File: src/rtl/traffic_pkg.sv
// Shared types and constants for the traffic signal blocks.
// Holds the 3-bit phase encodings, the safe fallback phase, the default
// phase durations shared with traffic_light, the lamp bundle type and
// helpers for lamp decode and duration clamping.
package traffic_pkg;

    typedef enum logic [2:0] {
        NS_GREEN  = 3'd0,
        NS_YELLOW = 3'd1,
        AR_TO_EW  = 3'd2,
        EW_GREEN  = 3'd3,
        EW_YELLOW = 3'd4,
        AR_TO_NS  = 3'd5,
        PED_WALK  = 3'd6
    } state_t;

    // Both approaches red: the place to land from any corrupted encoding.
    localparam state_t SAFE_STATE = AR_TO_NS;

    localparam int unsigned DEF_GREEN_TIME   = 11;
    localparam int unsigned DEF_YELLOW_TIME  = 4;
    localparam int unsigned DEF_ALL_RED_TIME = 2;
    localparam int unsigned DEF_PED_TIME     = 8;
    localparam int unsigned DEF_CNT_W        = 8;

    typedef struct packed {
        logic walk;
        logic ns_red;
        logic ns_yellow;
        logic ns_green;
        logic ew_red;
        logic ew_yellow;
        logic ew_green;
    } lamps_t;

    // Lamp pattern for a phase; unknown encodings show both approaches red.
    function automatic lamps_t lamp_decode(input state_t s);
        lamps_t l;
        l = '0;
        case (s)
            NS_GREEN:  begin l.ns_green  = 1'b1; l.ew_red = 1'b1; end
            NS_YELLOW: begin l.ns_yellow = 1'b1; l.ew_red = 1'b1; end
            EW_GREEN:  begin l.ew_green  = 1'b1; l.ns_red = 1'b1; end
            EW_YELLOW: begin l.ew_yellow = 1'b1; l.ns_red = 1'b1; end
            PED_WALK:  begin l.ns_red = 1'b1; l.ew_red = 1'b1; l.walk = 1'b1; end
            default:   begin l.ns_red = 1'b1; l.ew_red = 1'b1; end
        endcase
        return l;
    endfunction

    // A zero duration behaves as a one-cycle phase.
    function automatic int unsigned min1(input int unsigned t);
        return (t == 0) ? 1 : t;
    endfunction

endpackage

File: src/rtl/phase_timer.sv
// Loadable down-counter with terminal-count flag.
// Ports: clk, rst (sync, active-low, loads RST_VAL), load/load_val
// (reload the count), done (count is zero). The count holds at zero.
module phase_timer import traffic_pkg::*; #(
    parameter int unsigned       CNT_W   = DEF_CNT_W,
    parameter logic [CNT_W-1:0]  RST_VAL = '0
) (
    input  logic             clk,
    input  logic             rst,
    input  logic             load,
    input  logic [CNT_W-1:0] load_val,
    output logic             done
);

    logic [CNT_W-1:0] r_cnt;

    // Count register: reload takes priority over the decrement.
    always_ff @(posedge clk) begin
        if (!rst) begin
            r_cnt <= RST_VAL;
        end else if (load) begin
            r_cnt <= load_val;
        end else if (r_cnt != '0) begin
            r_cnt <= r_cnt - CNT_W'(1);
        end
    end

    assign done = (r_cnt == '0);

endmodule

File: src/rtl/intersection_ctrl.sv
// Two-approach intersection sequencer with an exclusive pedestrian phase.
// Ports: clk, rst (sync, active-low), ped_req (button, sampled every cycle),
// ped_ack (pulse on first walk cycle), ped_walk, ns_/ew_ red/yellow/green
// lamps (registered Moore decode), phase (current state encoding).
module intersection_ctrl import traffic_pkg::*; #(
    parameter int unsigned GREEN_TIME   = DEF_GREEN_TIME,
    parameter int unsigned YELLOW_TIME  = DEF_YELLOW_TIME,
    parameter int unsigned ALL_RED_TIME = DEF_ALL_RED_TIME,
    parameter int unsigned PED_TIME     = DEF_PED_TIME,
    parameter int unsigned CNT_W        = DEF_CNT_W
) (
    input  logic       clk,
    input  logic       rst,
    input  logic       ped_req,
    output logic       ped_ack,
    output logic       ped_walk,
    output logic       ns_red,
    output logic       ns_yellow,
    output logic       ns_green,
    output logic       ew_red,
    output logic       ew_yellow,
    output logic       ew_green,
    output logic [2:0] phase
);

    // Timer reload values: each phase is held exactly its duration.
    localparam logic [CNT_W-1:0] LD_GREEN   = CNT_W'(min1(GREEN_TIME) - 1);
    localparam logic [CNT_W-1:0] LD_YELLOW  = CNT_W'(min1(YELLOW_TIME) - 1);
    localparam logic [CNT_W-1:0] LD_ALL_RED = CNT_W'(min1(ALL_RED_TIME) - 1);
    localparam logic [CNT_W-1:0] LD_PED     = CNT_W'(min1(PED_TIME) - 1);

    state_t           r_state;
    state_t           w_state_next;
    state_t           r_resume;
    logic             r_ped_pending;
    logic             r_ped_ack;
    lamps_t           r_lamps;
    logic             w_load;
    logic [CNT_W-1:0] w_load_val;
    logic             w_done;
    logic             w_enter_ped;

    phase_timer #(
        .CNT_W   (CNT_W),
        .RST_VAL (LD_GREEN)
    ) u_timer (
        .clk      (clk),
        .rst      (rst),
        .load     (w_load),
        .load_val (w_load_val),
        .done     (w_done)
    );

    // State register.
    always_ff @(posedge clk) begin
        if (!rst) begin
            r_state <= NS_GREEN;
        end else begin
            r_state <= w_state_next;
        end
    end

    // Next-state, timer reload and walk-entry detection.
    always_comb begin
        w_state_next = r_state;
        w_load       = 1'b0;
        w_load_val   = LD_GREEN;
        w_enter_ped  = 1'b0;

        case (r_state)
            NS_GREEN:  if (w_done) w_state_next = NS_YELLOW;
            NS_YELLOW: if (w_done) w_state_next = AR_TO_EW;
            AR_TO_EW:  if (w_done) w_state_next = r_ped_pending ? PED_WALK : EW_GREEN;
            EW_GREEN:  if (w_done) w_state_next = EW_YELLOW;
            EW_YELLOW: if (w_done) w_state_next = AR_TO_NS;
            AR_TO_NS:  if (w_done) w_state_next = r_ped_pending ? PED_WALK : NS_GREEN;
            PED_WALK:  if (w_done) w_state_next = r_resume;
            default:   w_state_next = SAFE_STATE;
        endcase

        // Any phase change (including recovery) restarts the timer.
        w_load = (w_state_next != r_state) || w_done;

        case (w_state_next)
            NS_GREEN, EW_GREEN:   w_load_val = LD_GREEN;
            NS_YELLOW, EW_YELLOW: w_load_val = LD_YELLOW;
            PED_WALK:             w_load_val = LD_PED;
            default:              w_load_val = LD_ALL_RED;
        endcase

        w_enter_ped = (w_state_next == PED_WALK) && (r_state != PED_WALK);
    end

    // Pedestrian latch, resume target, ack pulse and registered lamps.
    always_ff @(posedge clk) begin
        if (!rst) begin
            r_ped_pending <= 1'b0;
            r_resume      <= NS_GREEN;
            r_ped_ack     <= 1'b0;
            r_lamps       <= lamp_decode(NS_GREEN);
        end else begin
            // Entering walk clears the latch and absorbs a same-edge press.
            if (w_enter_ped) begin
                r_ped_pending <= 1'b0;
            end else if (ped_req && (r_state != PED_WALK)) begin
                r_ped_pending <= 1'b1;
            end
            if (w_enter_ped) begin
                r_resume <= (r_state == AR_TO_EW) ? EW_GREEN : NS_GREEN;
            end
            r_ped_ack <= w_enter_ped;
            r_lamps   <= lamp_decode(w_state_next);
        end
    end

    assign ped_ack   = r_ped_ack;
    assign ped_walk  = r_lamps.walk;
    assign ns_red    = r_lamps.ns_red;
    assign ns_yellow = r_lamps.ns_yellow;
    assign ns_green  = r_lamps.ns_green;
    assign ew_red    = r_lamps.ew_red;
    assign ew_yellow = r_lamps.ew_yellow;
    assign ew_green  = r_lamps.ew_green;
    assign phase     = r_state;

endmodule

File: config.mk
export PLATFORM = ihp-sg13g2
export DESIGN_NAME = intersection_ctrl
export DESIGN_NICKNAME = d
export VERILOG_FILES = /design/src/rtl/traffic_pkg.sv /design/src/rtl/phase_timer.sv /design/src/rtl/intersection_ctrl.sv
export SDC_FILE = /design/constraint.sdc
export NUM_CORES = 1
export LEC_CHECK = 0
export BUFFER_PORTS_ARGS = -buffer_cell sg13g2_buf_2
export CAP_MARGIN = 20
export CELL_PAD_IN_SITES_DETAIL_PLACEMENT = 0
export CELL_PAD_IN_SITES_GLOBAL_PLACEMENT = 1
export CORE_MARGIN = 24
export CORE_UTILIZATION = 50
export CTS_CLUSTER_DIAMETER = 100
export DETAILED_ROUTE_END_ITERATION = 16
export PLACE_DENSITY_LB_ADDON = 0.1
export SLEW_MARGIN = 20
export SYNTH_ARGS = -nofsm -noshare
export SYNTH_HDL_FRONTEND = slang
export SYNTH_SLANG_ARGS = --single-unit
File: constraint.sdc
create_clock -name clk -period 2 [get_ports clk]
set_input_delay 0.6 -clock clk [delete_from_list [all_inputs] [get_ports clk]]
set_output_delay 0.6 -clock clk [all_outputs]
set_load 0.05 [all_outputs]
==> results of run 1 <==
-- Yosys cell counts (all sizes together) --
| cell type | instances |
|---|---|
| a21o | 2 |
| a21oi | 13 |
| a221oi | 3 |
| and2 | 3 |
| and3 | 1 |
| and4 | 2 |
| buf | 8 |
| dfrbpq | 21 |
| inv | 4 |
| nand2 | 8 |
| nand2b | 7 |
| nand3 | 8 |
| nand3b | 4 |
| nand4 | 4 |
| nor2 | 11 |
| nor2b | 4 |
| nor3 | 7 |
| nor4 | 4 |
| o21ai | 12 |
| or2 | 1 |
| or3 | 1 |
| or4 | 3 |
| tiehi | 1 |
| xnor2 | 4 |
-- metal layers --
layer	GRT usage (%)	up-vias	part of all wire, %
Metal2	11.5	488	52
Metal1	-	563	-
Metal4	0	2	3.5
Metal3	6.14	27	44
Metal5	0	-	0.24
-- power breakdown --
group	switching, mW	internal [mW]
clock	0.0903	0.0544
sequential	0.0136	0.581
combinational	0.0518	0.0343
-- placed cells by master, fill, tap and decap left out --
master,count
nand4_1,4
nor4_2,3
buf_1,9
nand2_1,7
xnor2_1,4
inv_1,6
and4_1,2
tiehi,21
nor2_2,1
and2_2,1
nand2_2,1
nor3_1,7
or3_2,1
nand3b_1,4
or2_1,1
o21ai_1,12
or4_1,3
a21oi_1,12
nor2b_1,4
a21oi_2,1
inv_2,1
a221oi_1,3
nor4_1,1
buf_2,19
nand2b_1,7
and3_1,1
dfrbpq_1,21
nor2_1,10
nand3_1,8
and2_1,2
a21o_1,2
-- per-stage QoR --
| stage | worst slack [ns] | cell area [sq um] |
|---|---|---|
| 2_1_floorplan | 0.887 | 2390 |
| 4_1_cts | 0.675 | 2510 |
| 6_report | 0.677 | 2510 |
| 5_1_grt | 0.597 | 2510 |
| 3_5_place_dp | 0.708 | 2450 |
| 3_3_place_gp | 0.697 | 2450 |
-- final timing paths --
check,to,depth (start not counted)
setup reg to reg,u_timer.r_cnt[3],6
setup / recovery,u_timer.r_cnt[3],6
hold reg to reg,u_timer.r_cnt[7],1
hold / removal,u_timer.r_cnt[7],1
-- layout make-up --
class	count	area share [%]
timing repair buffer	23	7.67
clock inverter	3	0.651
inverter	4	0.941
multi-input combinational	102	41.8
sequential	21	41.0
tie	21	6.08
clock buffer	5	1.81
-- cells by family after synthesis --
kind of cell	after synthesis	share of synthesized area, %
AOI/OAI and AO/OA	30	13.4
xor gates and xnor gates	4	2.58
buffers and inverters	12	7.19
DFF	21	45.8
other	1	0.323
and+or+nand+nor	68	30.7
==> summary.txt, run 1 <==
Setup path
  • FF-to-FF Start: phase[2]
  • Reg-to-reg slack, setup: about 0.68 ns
  • Cell Chain, Critical Path: buf_1, buf_1, and2_2, nand2_1, a21o_1, a21o_1
  • Critical path's top delay family: buffers and inverters
  • Crit path max-delay cell type: dfrbpq_1
  • Worst path bufs/invs: 2
  • Worst setup EP type: flip-flop
  • Critical path required time: roughly 2.1 ns
  • Crit. Startpoint: phase[2]
  • Critical path arrival: ~1.4 ns
  • Worst setup SP type: flip-flop
  • Critical path fanouts, max: 7
  • Delay of the slowest critical-path stage: approximately 0.26 ns
  • WS Path Type: flip-flop to flip-flop

Logic synthesis
  • Register area share after synthesis: 45.8%
  • FF+latch count, synth: 21
  • Synth top area share: 45.8%
  • Dominant cell type by area after synthesis: dfrbpq_1
  • Post-Synthesis Cells: between 100 and 150
  • Synth warnings: 1
  • Area contributors post-synth: dfrbpq_1, a21oi_1, o21ai_1
  • Yosys cell types: 32
  • Post-Syn Area: ~2200 sq um
  • Mean area per synthesized cell: 16.5 sq um

Route
  • Initial DRC count: 73
  • Vias: 1080
  • Drt wl/cell: between 20 and 25 um
  • Post-DRT Antenna Nets: 0
  • Metal4 Routed Length: around 130 um
  • DRC: 0
  • Metal2 wire length: between 1500 and 2000 um
  • Final wirelength: 3800 um
  • Router iterations before antenna repair: 4
  • DR vias/cell: just over 6
  • Metal3 WL: approximately 1700 um

Floorplanning
  • Core ar.: around 4300 sq um
  • Total die area: about 13000 sq um
  • Row cnt: 17
  • Die X: 115 um
  • Die Y-Extent: roughly 120 um
  • Initial core utilization: 52.4%
  • IO Pins: 14
  • Tapcells: 0

Cells and area
  • N_diodes: 0
  • Share of cells above drive strength 1: approximately 16%
  • Reg with most FFs: u_timer.r_cnt
  • Max reg flops: 8
  • Area occupied by registers: 1030 sq um
  • Area Overhead vs Synth: 11.6%
  • Filler instances: 250
  • Finished Layout Cells: about 180
  • Nets@finish: around 180
  • Fin util: between 50 and 60%
  • Area of the multi-input gates: ~1000 sq um

Clock network
  • Clk slew on worst S/H paths: about 0.06 ns
  • TritonCTS sink count: 21
  • H-Tree Depth: 2
  • CTS buffer count: 5
  • CTS Root Cell: buf_2
  • Post-CTS Hold Buffers: 0
  • CTS tree: built
  • Post-CTS Setup Bufs: 0
  • Maximum clock path buffer count: 2
  • Post-CTS Resized: 0
  • Worst-Skew Late Latency: ~0.19 ns

Job
  • Max-cap violations: 0

Run status
  • Run status: finished, final reports clean

Pwr
  • Worst VDD drop: between 3 and 4 mV
  • P_leak: approximately 120 nW
  • Power Total: approximately 0.83 mW
  • Pwr dens: approximately 330 nW/um^2

Global route
  • Initial antenna violation count: 0
  • Vias in the first global route: just over 1000
  • All-layer global routing usage: about 4.2%
  • Grt ovf: 0
  • First-pass GRT wire length: between 6000 and 7000 um
  • Largest net degree at the start of global routing: 9

Timing
  • Tmin final: about 1.3 ns
  • Final Hold Viols: 0
  • Max Slew Vio Count: 0
  • Max-fanout violation count: 0
  • Setup TNS: 0 ns
  • Hold_ws: roughly 0.33 ns
  • Peak Freq: ~0.76 GHz
  • RSZ-0062 raised after global routing: false
  • Final period util: ~66%
  • Max_slew headroom: between 80% and 90%
  • Slew @ Worst Pin: slightly above 0.4 ns
  • Count of final setup violators: 0
  • Skew final: around 0.0057 ns

Placement
  • DPL Wire Length: about 2900 um
  • Total placed cells including tap cells: 171
  • PortBufs: 13
  • RePlAce Congestion: about 0.45

Hold path
  • Hold_sp: u_timer.r_cnt[7]
  • Tightest Hold Check Type: flip-flop to flip-flop
Note: power is estimated with default switching activity, not from simulation.
==> run 2, diff against run 1 <==
- CORE_UTILIZATION: 50 -> 42
- clock period: 2 -> 1.2 ns (I/O delays scaled with it)
==> run 2 against run 1 <==
Hold slack worse by 0.014 ns. Clock-buffer cell count unchanged. Clock skew is essentially flat. Cell count up 6.7%. Critical endpoint is now phase[1].
==> summary.txt, run 2 (synthesis gave the netlist of run 1 again) <==
Timing
  • Final Hold Viols: 0 (unchanged)
  • Max_slew headroom: 92.0% (was 83.4%)
  • Count of final setup violators: 0 (unchanged)
  • Max Slew Vio Count: 0 (unchanged)
  • Peak Freq: just under 0.9 GHz
  • Max-fanout violation count: 0 (unchanged)
  • Tmin final: around 1.1 ns
  • Slew @ Worst Pin: 0.200 ns (was 0.415 ns)
  • RSZ-0062 raised after global routing: false (unchanged)
  • Skew final: 0.00559 ns (was 0.00565 ns)
  • Setup TNS: 0 ns (unchanged)
  • Final period util: between 90 and 100%

Floorplanning
  • Die Y-Extent: 121 um (was 115 um)
  • Die X: 121 um (was 115 um)
  • Row cnt: 18 (was 17)
  • IO Pins: 14 (unchanged)
  • Initial core utilization: 45.2% (was 52.4%)
  • Tapcells: 0 (unchanged)
  • Total die area: 14700 sq um (was 13200 sq um)
  • Core ar.: 4960 sq um (was 4290 sq um)

Clock network
  • H-Tree Depth: 2 (unchanged)
  • CTS Root Cell: buf_4 (was buf_2)
  • CTS tree: built (unchanged)
  • Clk slew on worst S/H paths: 0.05 ns (was 0.06 ns)
  • Post-CTS Hold Buffers: 0 (unchanged)
  • Worst-Skew Late Latency: 0.19 ns (about the same)
  • Maximum clock path buffer count: 2 (unchanged)
  • CTS buffer count: 5 (unchanged)
  • TritonCTS sink count: 21 (unchanged)

Route
  • Metal3 WL: 1720 um (was 1680 um)
  • Router iterations before antenna repair: 4 (unchanged)
  • Initial DRC count: 73 (unchanged)
  • Metal2 wire length: 2290 um (was 1980 um)
  • DR vias/cell: 5.83 (was 6.03)
  • Drt wl/cell: 21.7 um (was 21.2 um)
  • Vias: 1113 (was 1080)
  • Post-DRT Antenna Nets: 0 (unchanged)
  • DRC: 0 (unchanged)
  • Final wirelength: 4140 um (was 3800 um)
  • Metal4 Routed Length: 126 um (was 132 um)

Run status
  • Run status: finished, final reports clean (unchanged)

Cells and area
  • Reg with most FFs: u_timer.r_cnt (unchanged)
  • Filler instances: 305 (was 250)
  • N_diodes: 0 (unchanged)
  • Fin util: 53.0% (was 58.5%)
  • Finished Layout Cells: 191 (was 179)
  • Most common cell after layout, fill and taps aside: tiehi
  • Area Overhead vs Synth: 17.1% (was 11.6%)
  • Most frequent cells in the layout: tiehi, dfrbpq_1, buf_2 (was dfrbpq_1, tiehi, buf_2)
  • Nets@finish: 193 (was 181)
  • Max reg flops: 8 (unchanged)
  • Share of cells above drive strength 1: 17.3% (was 15.6%)

Setup path
  • Worst setup EP type: primary output (was flip-flop)
  • Worst setup SP type: flip-flop (unchanged)
  • Critical path required time: 0.84 ns (was 2.09 ns)
  • Critical path arrival: 0.78 ns (was 1.41 ns)
  • Critical path fanouts, max: 8 (was 7)
  • WS Path Type: flip-flop to primary output (was flip-flop to flip-flop)

Pwr
  • Combinational Power Share: 10.2% (was 10.4%)
  • Clock share of power: 21.9% (was 17.5%)
  • Power Total: 1.47 mW (was 0.826 mW)
  • Reg power frac: 68.0% (was 72.0%)
  • Pwr dens: 559 nW/um^2 (was 329 nW/um^2)
  • Switching part of the total power: 18.5% (was 18.9%)
  • Worst VDD drop: 3.16 mV (was 3.48 mV)
  • Power Internal: 1.20 mW (was 0.670 mW)
  • P_leak: 153 nW (was 116 nW)
  • P_sw: 0.272 mW (was 0.156 mW)

Global route
  • Largest net degree at the start of global routing: 9 (unchanged)
  • All-layer global routing usage: 4.12% (was 4.25%)
  • Grt ovf: 0 (unchanged)
  • Vias in the first global route: 1102 (was 1031)
  • First-pass GRT wire length: 6610 um (was 6120 um)
  • Initial antenna violation count: 0 (unchanged)

Job
  • Max-cap violations: 0 (unchanged)

Placement
  • DPL Wire Length: 3260 um (was 2920 um)
  • Total placed cells including tap cells: 180 (was 171)
  • PortBufs: 13 (unchanged)
  • RePlAce Congestion: 0.464 (was 0.448)

Hold path
  • Tightest Hold Check Type: flip-flop to flip-flop (unchanged)
run 2: power by group through the flow:
stage	Clock [mW]	Sequential, mW	Combinational [mW]
2_1_floorplan	0	1.01	0.119
3_3_place_gp	0	1.01	0.145
3_5_place_dp	0	1.01	0.145
4_1_cts	0.331	0.999	0.146
5_1_grt	0.358	1.00	0.167
6_report	0.321	1.00	0.150
run 2: path summary, 6_finish.rpt:
path / startpoint / end / slack [ns] / cells after the start
setup / recovery: phase[1] / phase[1] / 0.06 / 2
setup reg to reg: u_timer.r_cnt[5] / ew_green / 0.08 / 4
hold reg to reg: u_timer.r_cnt[7] / u_timer.r_cnt[7] / 0.32 / 1
hold / removal: u_timer.r_cnt[7] / u_timer.r_cnt[7] / 0.32 / 1
run 2: critical path, cell delays in order, from the launching register on:
cell      delay, ns
dfrbpq_1       0.28
buf_2          0.15
buf_2          0.15
run 2: cell type report:
cell class	instances	area, sq um	share of cell area, %
clock buffer	5	72.6	2.76
multi-input combinational	102	1050	39.9
sequential	21	1030	39.2
tie	21	152	5.79
clock inverter	3	16.3	0.621
timing repair buffer	35	287	10.9
inverter	4	23.6	0.897
run 2: what timing repair did:
item                       CTS  global route
setup endpoints to repair    0             7
setup buffers                0             3
resized for setup            0             2
run 2: layer usage:
metal / track usage (%) / share of wire (%) / up-vias
Metal1: - / - / 592
Metal2: 11.0 / 55 / 481
Metal3: 6.02 / 42 / 40
Metal4: 0.0650 / 3.0 / 0
Metal5: 0 / 0 / -
run 2: stage by stage:
stage	instance area, sq um	setup slack (ns)	hold WS, ns
5_1_grt	2630	0.00524	0.333
6_report	2630	0.0645	0.315
2_1_floorplan	2390	0.0871	0.280
3_5_place_dp	2510	0.0500	0.311
3_3_place_gp	2510	0.0258	0.299
4_1_cts	2600	0.0305	0.323
==> run 3, diff against run 2 <==
- REMOVE_ABC_BUFFERS: not set -> 1
==> run 3 against run 2 <==
Sequential power barely moved. Via count is 1.3% lower. Setup slack worse by 0.0037 ns. Largest power group unchanged. Sequential share of layout area up 0.35 points. Critical path depth up 2. Hold slack got worse by 0.0054 ns. Power down 0.19%. Register-to-register slack worse by 0.02 ns. Routed wire length shrank 2.4%. Non-clock buffer count is 5 lower. Sequential cell count unchanged.
==> summary.txt, run 3 (synthesis gave the netlist of run 1 again) <==
Run status
  • Run status: finished, final reports clean (unchanged)

Floorplanning
  • Core ar.: 4960 sq um (unchanged)
  • Row cnt: 18 (unchanged)
  • Die X: 121 um (unchanged)
  • IO Pins: 14 (unchanged)
  • Initial core utilization: 45.2% (unchanged)
  • Total die area: 14700 sq um (unchanged)
  • Die Y-Extent: 121 um (unchanged)
  • Tapcells: 0 (unchanged)

Cells and area
  • Finished Layout Cells: 186 (was 191)
  • Area Overhead vs Synth: 16.1% (was 17.1%)
  • Most common cell after layout, fill and taps aside: tiehi (unchanged)
  • Max reg flops: 8 (unchanged)
  • Share of cells above drive strength 1: 17.2% (was 17.3%)
  • Most frequent cells in the layout: tiehi, dfrbpq_1, buf_2 (unchanged)
  • Reg with most FFs: u_timer.r_cnt (unchanged)
  • N_diodes: 0 (unchanged)
  • Post-route cell area: 2610 sq um (was 2630 sq um)
  • Nets@finish: 188 (was 193)

Route
  • DR vias/cell: 5.90 (was 5.83)
  • DRC: 0 (unchanged)
  • Vias: 1098 (was 1113)
  • Initial DRC count: 70 (was 73)
  • Post-DRT Antenna Nets: 0 (unchanged)
  • Final wirelength: 4040 um (was 4140 um)
  • Drt wl/cell: 21.7 um (about the same)
  • Router iterations before antenna repair: 4 (unchanged)

Clock network
  • Clk slew on worst S/H paths: 0.04 ns (was 0.05 ns)
  • CTS Root Cell: buf_4 (unchanged)
  • Post-CTS Hold Buffers: 0 (unchanged)
  • TritonCTS sink count: 21 (unchanged)
  • CTS buffer count: 5 (unchanged)
  • Worst-Skew Late Latency: 0.19 ns (about the same)
  • CTS tree: built (unchanged)
  • H-Tree Depth: 2 (unchanged)
  • Maximum clock path buffer count: 2 (unchanged)

Setup path
  • Cell Chain, Critical Path: or4_1, nor2_2, nand4_1, a221oi_1 (was buf_2, buf_2)
  • Worst setup SP type: flip-flop (unchanged)
  • Critical path fanouts, max: 5 (was 8)
  • Critical path's top delay family: simple AND/OR/NAND/NOR gates (was buffers and inverters)
  • Critical path arrival: 1.19 ns (was 0.78 ns)
  • Worst setup EP type: flip-flop (was primary output)
  • Worst path bufs/invs: 0 (was 2)
  • Delay of the slowest critical-path stage: 0.29 ns (was 0.28 ns)
  • WS Path Type: flip-flop to flip-flop (was flip-flop to primary output)
  • Critical path required time: 1.25 ns (was 0.84 ns)
  • Crit path max-delay cell type: or4_1 (was dfrbpq_1)

Placement
  • RePlAce Congestion: 0.451 (was 0.464)
  • DP Worst Slack: 0.0440 ns (was 0.0500 ns)
  • DPL Wire Length: 3100 um (was 3260 um)
  • Placement Cell Area: 2500 sq um (was 2510 sq um)
  • Total placed cells including tap cells: 176 (was 180)
  • PortBufs: 13 (unchanged)

Global route
  • First-pass GRT wire length: 6520 um (was 6610 um)
  • Grt ovf: 0 (unchanged)
  • Largest net degree at the start of global routing: 9 (unchanged)
  • Vias in the first global route: 1103 (was 1102)
  • Initial antenna violation count: 0 (unchanged)
  • All-layer global routing usage: 4.04% (was 4.12%)

Timing
  • Slew @ Worst Pin: 0.221 ns (was 0.200 ns)
  • Setup TNS: 0 ns (unchanged)
  • Tmin final: 1.14 ns (about the same)
  • Final worst setup slack: 0.0608 ns (was 0.0645 ns)
  • Count of final setup violators: 0 (unchanged)
  • Max_slew headroom: 91.2% (was 92.0%)
  • Max-fanout violation count: 0 (unchanged)
  • RSZ-0062 raised after global routing: true (was false)
  • Final Hold Viols: 0 (unchanged)
  • Max Slew Vio Count: 0 (unchanged)
  • Skew final: 0.00208 ns (was 0.00559 ns)
  • Peak Freq: 0.878 GHz (was 0.881 GHz)
  • Final period util: 94.9% (was 94.6%)

Pwr
  • Power Total: 1.47 mW (about the same)
  • Combinational Power Share: 10.3% (was 10.2%)
  • Pwr dens: 563 nW/um^2 (was 559 nW/um^2)
  • P_leak: 156 nW (was 153 nW)
  • P_sw: 0.268 mW (was 0.272 mW)
  • Reg power frac: 68.2% (was 68.0%)
  • Worst VDD drop: 3.89 mV (was 3.16 mV)
  • Clock share of power: 21.5% (was 21.9%)
  • Switching part of the total power: 18.3% (was 18.5%)
  • Power Internal: 1.20 mW (about the same)

Job
  • Max-cap violations: 0 (unchanged)

Hold path
  • Tightest Hold Check Type: flip-flop to flip-flop (unchanged)
## run 3: changes by cell type in the layout (fill, tap and decap cells not counted)
cell,delta
buf_1,-4
buf_2,-2
buf_8,+1
## run 3: per-layer routing
layer | vias up | global-route usage [%] | wire [um]
Metal2 | 493 | 9.49 | 2010
Metal3 | 26 | 6.95 | 1910
Metal4 | 0 | 0 | 115
Metal1 | 579 | - | -
Metal5 | - | 0 | 0
## run 3: worst reg2reg max path, delay by kind of cell (launching register included)
kind | cells | stage delay, ns
compound gates | 1 | 0.17
flops | 1 | 0.22
simple gates | 3 | 0.61
## run 3: final timing paths
kind	slack [ns]	endpoint	cells after the start	start
max	0.06	ew_green	4	u_timer.r_cnt[2]
min	0.31	u_timer.r_cnt[7]	1	u_timer.r_cnt[7]
max reg2reg	0.06	ew_green	4	u_timer.r_cnt[2]
min reg2reg	0.31	u_timer.r_cnt[7]	1	u_timer.r_cnt[7]
## run 3: power by group through the flow
stage	Sequential, mW	Clock, mW	Combinational [mW]
floorplan	1.02	0	0.0967
global placement	1.01	0	0.147
detailed placement	1.01	0	0.148
CTS	1.00	0.330	0.149
global route	1.00	0.358	0.168
finish	1.00	0.316	0.151
## run 3: stage by stage
step | util (%) | hold WS, ns
floorplan | - | 0.280
global placement | 50.3 | 0.300
detailed placement | 50.3 | 0.302
CTS | 52.2 | 0.315
global route | 52.5 | 0.337
finish | 52.5 | 0.310
## run 3: what timing repair did
action	4_1_cts	5_1_grt
endpoints found under the hold margin	0	0
cloned	0	0
setup endpoints to repair	1	3
resized for setup	1	2
pin swaps	0	2
setup buffers	0	2
## run 3: final cells by class
cell class	instances	area [sq um]
flip-flops and latches	21	1030
multi-input cells	102	1050
fillers	296	2360
inverters	4	23.6
tie cells	21	152
clock inverters	3	16.3
clock buffers	5	72.6
repair buffers	30	263
